### src/rtl/gcd_stein_engine.sv
// Binary (Stein) GCD engine with a valid/ready handshake on both sides.
// Operands are optionally signed. The result is the unsigned GCD plus the number of compute cycles used.
module gcd_stein_engine #(
    parameter int NBits     = 8,
    parameter bit SIGNED_IN = 1'b1,
    parameter int CNT_W     = 8
) (
    input  logic             clk,
    input  logic             rst,
    input  logic [NBits-1:0] xi,
    input  logic [NBits-1:0] yi,
    input  logic             in_valid,
    output logic             in_ready,
    output logic [NBits-1:0] xo,
    output logic             out_valid,
    input  logic             out_ready,
    output logic             zero_flag,
    output logic [CNT_W-1:0] cycle_cnt
);

    localparam int KW = $clog2(NBits) + 1;
    localparam logic [NBits-1:0] ONE_N   = NBits'(1);
    localparam logic [KW-1:0]    ONE_K   = KW'(1);
    localparam logic [CNT_W-1:0] ONE_C   = CNT_W'(1);
    localparam logic [CNT_W-1:0] CNT_MAX = '1;

    typedef enum logic [2:0] {
        IDLE,
        STRIP,
        CALC,
        FINISH,
        DONE
    } state_e;

    state_e           state_q, state_d;
    logic [NBits-1:0] a_q, a_d;
    logic [NBits-1:0] b_q, b_d;
    logic [KW-1:0]    k_q, k_d;
    logic [NBits-1:0] xo_q, xo_d;
    logic             zero_q, zero_d;
    logic [CNT_W-1:0] cnt_q, cnt_d;
    logic             in_ready_q, in_ready_d;
    logic             out_valid_q, out_valid_d;

    logic [NBits-1:0] mag_x, mag_y;
    logic [CNT_W-1:0] cnt_inc;

    // Two's-complement magnitude; -2^(NBits-1) maps to 2^(NBits-1) as an unsigned value.
    function automatic logic [NBits-1:0] magnitude(input logic [NBits-1:0] v);
        if (SIGNED_IN && v[NBits-1]) begin
            return ~v + ONE_N;
        end
        return v;
    endfunction

    assign mag_x   = magnitude(xi);
    assign mag_y   = magnitude(yi);
    assign cnt_inc = (cnt_q == CNT_MAX) ? cnt_q : cnt_q + ONE_C;

    // NOTE: every always_comb output gets a default first, so no path can infer a latch.
    always_comb begin
        state_d     = state_q;
        a_d         = a_q;
        b_d         = b_q;
        k_d         = k_q;
        xo_d        = xo_q;
        zero_d      = zero_q;
        cnt_d       = cnt_q;
        in_ready_d  = in_ready_q;
        out_valid_d = out_valid_q;

        unique case (state_q)
            IDLE: begin
                if (in_valid) begin
                    a_d        = mag_x;
                    b_d        = mag_y;
                    k_d        = '0;
                    cnt_d      = '0;
                    in_ready_d = 1'b0;
                    if (mag_x == '0 || mag_y == '0) begin
                        xo_d        = mag_x | mag_y;
                        zero_d      = (mag_x == '0) && (mag_y == '0);
                        out_valid_d = 1'b1;
                        state_d     = DONE;
                    end else begin
                        zero_d  = 1'b0;
                        state_d = STRIP;
                    end
                end
            end

            STRIP: begin
                cnt_d = cnt_inc;
                if (!a_q[0] && !b_q[0]) begin
                    a_d = a_q >> 1;
                    b_d = b_q >> 1;
                    k_d = k_q + ONE_K;
                end else begin
                    state_d = CALC;
                end
            end

            CALC: begin
                cnt_d = cnt_inc;
                if (!a_q[0]) begin
                    a_d = a_q >> 1;
                end else if (!b_q[0]) begin
                    b_d = b_q >> 1;
                end else if (a_q == b_q) begin
                    state_d = FINISH;
                end else if (a_q > b_q) begin
                    // Both odd here, so the difference is even and the shift loses nothing.
                    a_d = (a_q - b_q) >> 1;
                end else begin
                    b_d = (b_q - a_q) >> 1;
                end
            end

            FINISH: begin
                cnt_d       = cnt_inc;
                xo_d        = a_q << k_q;
                out_valid_d = 1'b1;
                state_d     = DONE;
            end

            DONE: begin
                if (out_ready) begin
                    out_valid_d = 1'b0;
                    in_ready_d  = 1'b1;
                    state_d     = IDLE;
                end
            end

            default: begin
                out_valid_d = 1'b0;
                in_ready_d  = 1'b1;
                state_d     = IDLE;
            end
        endcase
    end

    // NOTE: sequential state uses non-blocking assignments so every flop samples pre-edge values.
    always_ff @(posedge clk) begin
        if (rst) begin
            state_q     <= IDLE;
            a_q         <= '0;
            b_q         <= '0;
            k_q         <= '0;
            xo_q        <= '0;
            zero_q      <= 1'b0;
            cnt_q       <= '0;
            in_ready_q  <= 1'b1;
            out_valid_q <= 1'b0;
        end else begin
            state_q     <= state_d;
            a_q         <= a_d;
            b_q         <= b_d;
            k_q         <= k_d;
            xo_q        <= xo_d;
            zero_q      <= zero_d;
            cnt_q       <= cnt_d;
            in_ready_q  <= in_ready_d;
            out_valid_q <= out_valid_d;
        end
    end

    assign in_ready  = in_ready_q;
    assign out_valid = out_valid_q;
    assign xo        = xo_q;
    assign zero_flag = zero_q;
    assign cycle_cnt = cnt_q;

endmodule

### config.mk
export PLATFORM = asap7
export DESIGN_NAME = gcd_stein_engine
export DESIGN_NICKNAME = d
export VERILOG_FILES = /design/src/rtl/gcd_stein_engine.sv
export SDC_FILE = /design/constraint.sdc
export NUM_CORES = 1
export LEC_CHECK = 0
export BUFFER_PORTS_ARGS = -buffer_cell BUFx3_ASAP7_75t_R
export CAP_MARGIN = 20
export CELL_PAD_IN_SITES_DETAIL_PLACEMENT = 0
export CELL_PAD_IN_SITES_GLOBAL_PLACEMENT = 1
export CORE_MARGIN = 1.2
export CORE_UTILIZATION = 48
export CORNER = BC
export DETAILED_ROUTE_END_ITERATION = 7
export GPL_TIMING_DRIVEN = 0
export HOLD_SLACK_MARGIN = 5.0
export PLACE_DENSITY = 0.91
export RECOVER_POWER = 100
export SYNTH_ARGS = -nofsm -noshare
export SYNTH_HDL_FRONTEND = slang
export SYNTH_SLANG_ARGS = --single-unit
export TNS_END_PERCENT = 10
### constraint.sdc
# times in ps, capacitances in fF
create_clock -name clk -period 280 [get_ports clk]
set_input_delay 42 -clock clk [delete_from_list [all_inputs] [get_ports clk]]
set_output_delay 42 -clock clk [all_outputs]
set_load 10 [all_outputs]
==> results of run 1 <==
[sequential cells by signal (all words and copies together) (netlist names)]
name / count
zero_flag: 1
xo: 8
state_q: 3
in_ready: 1
cycle_cnt: 8
b_q: 8
out_valid: 1
a_q: 8
k_q: 4
[metrics by stage]
step	hold WS, ps	total power [mW]
6_report	13.62	2.267
5_1_grt	12.34	2.338
4_1_cts	12.26	2.278
3_5_place_dp	36.99	2.048
3_3_place_gp	36.81	2.037
2_1_floorplan	35.20	1.866
[layer usage]
metal / share of wire, % / vias to the layer above / GRT usage, %
M1: - / 1797 / -
M7: 0 / - / 0
M5: 3.5 / 0 / 2.559
M3: 50 / 275 / 18.42
M4: 8.0 / 42 / 1.642
M2: 38 / 2519 / 21.05
M6: 0 / 0 / 0
[cells in the mapped netlist, drive strengths merged]
| cell | number | area share, % |
|---|---|---|
| NAND2 | 50 | 7.7 |
| INV | 48 | 3.6 |
| AO21 | 47 | 7.1 |
| DFFHQN | 42 | 21 |
| BUF | 31 | 5.7 |
| OR3 | 30 | 4.6 |
| OA211 | 29 | 5.9 |
| OA21 | 28 | 5.0 |
| AND2 | 25 | 3.8 |
| AOI21 | 22 | 4.5 |
| XNOR2 | 22 | 6.2 |
| AND3 | 16 | 2.4 |
| OR2 | 15 | 2.4 |
| NOR2 | 11 | 1.7 |
| OR4 | 11 | 2.0 |
| AOI221 | 9 | 3.2 |
| AO221 | 7 | 1.8 |
| XOR2 | 7 | 1.9 |
| AO22 | 5 | 1.2 |
| AO211 | 4 | 1.6 |
| OA222 | 4 | 1.2 |
| AO32 | 3 | 0.61 |
| AND4 | 2 | 0.38 |
| AO31 | 2 | 0.81 |
| MAJ | 2 | 0.46 |
| NOR3 | 2 | 0.56 |
| OA22 | 2 | 0.51 |
| OA31 | 2 | 0.76 |
| AOI211 | 1 | 0.30 |
| AOI22 | 1 | 0.25 |
| NAND3 | 1 | 0.28 |
| OAI21 | 1 | 0.20 |
| OR5 | 1 | 0.20 |
[path summary, 6_finish.rpt]
kind	startpoint	to	slack [ps]	cells past startpoint
setup reg to reg	a_q[3]	a_q[4]	18	9
hold / removal	out_ready	state_q[2]	14	3
setup / recovery	a_q[3]	a_q[4]	18	9
hold reg to reg	out_valid	out_valid	38	1
[cells by family after synthesis]
group	count (synthesis)	share of synthesized area [%]
flip-flops	42	21.27
AND/OR/NAND/NOR	164	25.95
AO/OA/AOI/OAI	167	34.86
XOR/XNOR	29	8.127
buffers and inverters	79	9.342
adder cells (fa/ha/maj)	2	0.4557
[worst max-delay path: cells and delay by family, from the launching register on]
kind,cells,cell delay (ps)
AOI/OAI and AO/OA,4,92
DFF,1,38
and+or+nand+nor,2,50
buffers and inverters,2,38
xor gates and xnor gates,1,29
[power by group]
| part | leakage, nW | total [mW] | internal (mW) | switching [mW] |
|---|---|---|---|---|
| registers | 6.83 | 0.371 | 0.329 | 0.0417 |
| logic | 34.3 | 1.66 | 0.811 | 0.850 |
| clock network | 1.39 | 0.235 | 0.141 | 0.0938 |
[area by class of cell]
type / count / area share [%]
multi-input cells: 362 / 62.14
repair buffers: 37 / 4.602
clock inverters: 1 / 0.4988
flip-flops and latches: 42 / 19.04
well taps: 80 / 3.627
inverters: 48 / 3.265
plain buffers: 31 / 4.670
clock buffers: 7 / 2.154
[cells in the final DEF, fill, tap and decap left out, drive strengths merged, types with 3 or more instances in the layout]
master	count
AO211	4
OA21	28
AOI221	9
AOI21	22
DFFHQN	42
OR4	11
BUF	75
OR3	30
NOR2	11
OA222	4
OR2	15
AO22	5
INV	48
AO21	47
NAND2	50
AND3	16
XOR2	7
OA211	29
AND2	25
XNOR2	22
AO32	3
AO221	7
==> run summary, run 1 <==
Outcome: complete, no violations
MaxCap Viol Count: 0
Worst-path maximum fanout: 7
Buffers added on ports: 37
Post-route cell area: 64.31 sq um
Die Y: 13.35 um
Mapped Cells: 483
Initial drt markers: 75
Final setup fails: 0
DR WL/cell: 2.201 um
Cell mode on critical path: OA211x2
Data required time of the worst path: 314 ps
Seq/Total Area, Yosys: 21.27%
Setup TNS: 0 ps
CTS Hold Bufs: 0
DP Wirelength: 1059 um
Post-layout net count: 547
Ant. Diodes: 0
Final worst slack: 17.82 ps
Slew Limit Fails: 0
FMAX: 3.814 GHz
Static leakage: 42.52 nW
Max-slew headroom: 82.27%
DR WL M3: 672 um
Grt total ovfl: 0
Fillers: 630
Hold Fails Final Rpt: 0
Seq. cell area: 12.25 sq um
Pre-antenna DRT Iters: 4
Cts bufs inserted: 5
Final cell count without fillers: 608
Synth cell types: 45
Power Density: 35260 nW/um^2
Post-layout util: 54.59%
Post-DP Area: 63.16 sq um
M2 wire length: 510 um
Clock buffer depth: 2
Die Wd: 13.35 um
Tmin final: 262.2 ps
CTS clk-pin slew, worst paths: 22 ps
Post-CTS Setup Inserts: 0
Final period util: 93.64%
Critical path class: reg -> reg
Post-CTS Resized: 0
Wirelength, routed: 1338 um
Cell count after placement: 600
Worst path max stage delay: 38 ps
Clock latency on the worst-skew pair: 45 ps
Vias per std cell: 7.620
Slew @ Worst Pin: 56.75 ps
CP cell instances: BUFx2 > XNOR2x1 > NAND2x2 > OR4x2 > OA211x2 > AO22x2 > BUFx6f > OA211x2 > AOI221x1
CTS root buf: BUFx4
Gpl congestion: 0.6247
Worst VDD drop: 12620 uV
Syn Area/Cell: 0.1192 sq um
# IOs: 39
Clock Sinks: 42
Post-DRT Antenna Nets: 0
CP startpoint kind: register
Final Skew: 3.465 ps
Wire length on M4: 107 um
Gr usage total: 9.028%
Multi-input gate area: 39.96 sq um
RSZ-0062 raised after global routing: no
CP max-delay cell: DFFHQNx1
Syn Std Cell Area: 57.59 sq um
CTS tree: built
Worst min-delay path category: in -> reg
Critical Path AT: 296 ps
Critical Path End Type: register
H-tree lvl count: 2
Area Overhead vs Synth: 11.67%
Starting Density: 48.89%
Vias in the first global route: 4118
Largest net degree at the start of global routing: 16
DRC Markers: 0
Wire length of the first global-routing pass: 2084 um
Syn_nets: 503
Via count: 4633
Core area: 117.8 sq um
Die Area: 178.3 sq um
Rows: 40
Share of cells above drive strength 1: 42.05%
Dpl ws: 14.31 ps
Warnings, synthesis: 1
FF+latch count, synth: 42
No activity file was read; power rests on OpenSTA's default activity.
==> run 2, diff against run 1 <==
--- a/config.mk
+++ b/config.mk
@@ -5,17 +5,18 @@
 export SDC_FILE = /design/constraint.sdc
 export NUM_CORES = 1
 export LEC_CHECK = 0
-export BUFFER_PORTS_ARGS = -buffer_cell BUFx3_ASAP7_75t_R
 export CAP_MARGIN = 20
 export CELL_PAD_IN_SITES_DETAIL_PLACEMENT = 0
 export CELL_PAD_IN_SITES_GLOBAL_PLACEMENT = 1
 export CORE_MARGIN = 1.2
-export CORE_UTILIZATION = 48
+export CORE_UTILIZATION = 50
 export CORNER = BC
+export CTS_CLUSTER_DIAMETER = 5
 export DETAILED_ROUTE_END_ITERATION = 7
+export DONT_BUFFER_PORTS = 1
 export GPL_TIMING_DRIVEN = 0
 export HOLD_SLACK_MARGIN = 5.0
-export PLACE_DENSITY = 0.91
+export PLACE_DENSITY = 0.93
 export RECOVER_POWER = 100
 export SYNTH_ARGS = -nofsm -noshare
 export SYNTH_HDL_FRONTEND = slang
==> run 2 against run 1 <==
Effect of this change: wire length shrank 3.7%; clock skew shrank 0.10 ps; sequential share of layout area grew 1.1 points; largest power group unchanged.
==> run summary, run 2 (synthesis gave the netlist of run 1 again) <==
Largest net degree at the start of global routing: 16 (unchanged)
Grt total ovfl: 0 (unchanged)
Static leakage: 39.89 nW (was 42.52 nW)
R2r startpoint: b_q[1] (was a_q[3])
Comb pwr share: 74.3% (was 73.3%)
Critical path class: reg -> reg (unchanged)
Share of cells above drive strength 1: 37.53% (was 42.05%)
Die Y: 13.13 um (was 13.35 um)
Slew @ Worst Pin: 74.80 ps (was 56.75 ps)
Gpl congestion: 0.5933 (was 0.6247)
Psw: 975.5 uW (was 986.0 uW)
Wirelength, routed: 1289 um (was 1338 um)
DP Wirelength: 1013 um (was 1059 um)
Final hold slack: 6.392 ps (was 13.62 ps)
RSZ-0062 raised after global routing: no (unchanged)
Vias in the first global route: 4167 (was 4118)
Critical Path AT: 299 ps (was 296 ps)
DRC Markers: 0 (unchanged)
Area Overhead vs Synth: 5.823% (was 11.67%)
Worst Hold Launch: in_valid (was out_ready)
DR WL/cell: 2.257 um (was 2.201 um)
Power Density: 36020 nW/um^2 (was 35260 nW/um^2)
Die Wd: 13.13 um (was 13.35 um)
Clock network fraction of design power: 8.8% (was 10.4%)
Slew Limit Fails: 0 (unchanged)
Dpl ws: 25.31 ps (was 14.31 ps)
Post-layout util: 54.41% (was 54.59%)
Clock buffer depth: 2 (unchanged)
Worst Hold Path EP: cycle_cnt[7] (was state_q[2])
Post-layout net count: 512 (was 547)
CTS root buf: BUFx4 (unchanged)
Worst min-delay path category: in -> reg (unchanged)
CTS clk-pin slew, worst paths: 23 ps (was 22 ps)
Gr usage total: 8.905% (was 9.028%)
Most frequent cells in the layout: 49 x NAND2x1, 48 x INVx1, 47 x AO21x1, 42 x DFFHQNx1 (was 49 x NAND2x1, 48 x INVx1, 47 x AO21x1, 42 x DFFHQNx1, 36 x BUFx2)
Setup TNS: 0 ps (unchanged)
Post-DRT Antenna Nets: 0 (unchanged)
# IOs: 39 (unchanged)
Initial drt markers: 151 (was 75)
MaxCap Viol Count: 0 (unchanged)
H-tree lvl count: 2 (unchanged)
Post-CTS Resized: 0 (unchanged)
Pre-antenna DRT Iters: 4 (unchanged)
R2r setup slk: 13 ps (was 18 ps)
Final worst slack: 12.85 ps (was 17.82 ps)
Critical Path End Type: register (unchanged)
Starting Density: 51.41% (was 48.89%)
CTS tree: built (unchanged)
Vias per std cell: 8.028 (was 7.620)
Worst r2r path cells: 8 (was 9)
Tmin final: 267.2 ps (was 262.2 ps)
Clock Sinks: 42 (unchanged)
Hold depth: 2 (was 3)
Rows: 39 (was 40)
Final period util: 95.41% (was 93.64%)
Cts bufs inserted: 5 (unchanged)
Data required time of the worst path: 312 ps (was 314 ps)
Sequential Power Share: 16.9% (was 16.4%)
Total power: 2.195 mW (was 2.267 mW)
Worst-path maximum fanout: 7 (unchanged)
Via count: 4584 (was 4633)
Commonest non-fill, non-tap cell in the layout: NAND2x1 (unchanged)
FMAX: 3.743 GHz (was 3.814 GHz)
Wire length of the first global-routing pass: 2074 um (was 2084 um)
Hold Fails Final Rpt: 0 (unchanged)
Core area: 112.0 sq um (was 117.8 sq um)
Switch share: 44.44% (was 43.48%)
Final Skew: 3.363 ps (was 3.465 ps)
Final setup fails: 0 (unchanged)
Buffers added on ports: 0 (was 37)
Clock latency on the worst-skew pair: 45 ps (about the same)
Worst VDD drop: 16530 uV (was 12620 uV)
Die Area: 172.4 sq um (was 178.3 sq um)
Outcome: complete, no violations (unchanged)
CP startpoint kind: register (unchanged)
Ant. Diodes: 0 (unchanged)
Max-slew headroom: 76.63% (was 82.27%)
Worst r2r dst: a_q[6] (was a_q[4])
Int Power: 1.219 mW (was 1.281 mW)
## run 2: per-stage QoR
step	cells	area, sq um
CTS	571	61.18
detailed placement	561	59.87
finish	571	60.94
global placement	561	59.87
global route	571	60.94
floorplan	483	57.59
## run 2: area by class of cell
| type | count | area, sq um |
|---|---|---|
| Clock inverter | 2 | 0.2187 |
| Clock buffer | 6 | 0.9477 |
| Fill cell | 618 | 51.07 |
| Inverter | 48 | 2.100 |
| Multi-Input combinational cell | 362 | 39.93 |
| Timing Repair Buffer | 2 | 0.1458 |
| Tap cell | 78 | 2.274 |
| Buffer | 31 | 3.076 |
| Sequential cell | 42 | 12.25 |
## run 2: worst max-delay path: stages (launching register included)
cell	delay, ps
DFFHQNx1	55
XOR2x2	31
AO21x1	18
OR4x1	35
OA211x2	35
AO22x1	21
BUFx6f	16
OA211x2	29
AOI221x1	11
## run 2: what timing repair did
action / in CTS / in global routing
endpoints found under the hold margin: 2 / 0
setup buffers: 0 / 0
hold buffers: 2 / 0
## run 2: how the worst max path moves through the flow
stage	from	end	cells past startpoint
4_1_cts	b_q[1]	a_q[6]	8
6_report	b_q[1]	a_q[6]	8
3_5_place_dp	b_q[1]	a_q[6]	8
3_3_place_gp	b_q[1]	a_q[4]	8
5_1_grt	b_q[1]	a_q[4]	8
2_1_floorplan	b_q[1]	a_q[4]	8
## run 2: power by group through the flow
stage	logic [mW]	registers [mW]	clock network [mW]
floorplan	1.49	0.378	0
global placement	1.62	0.381	0
detailed placement	1.63	0.382	0
CTS	1.63	0.372	0.192
global route	1.69	0.376	0.197
finish	1.63	0.372	0.192
## run 2: routing by layer
metal	wire length, um	global-route usage, %	part of all wire [%]
M2	484	21.40	38
M7	0	0	0
M3	631	18.13	49
M4	135	1.643	10
M5	38	1.714	2.9
M6	0	0	0
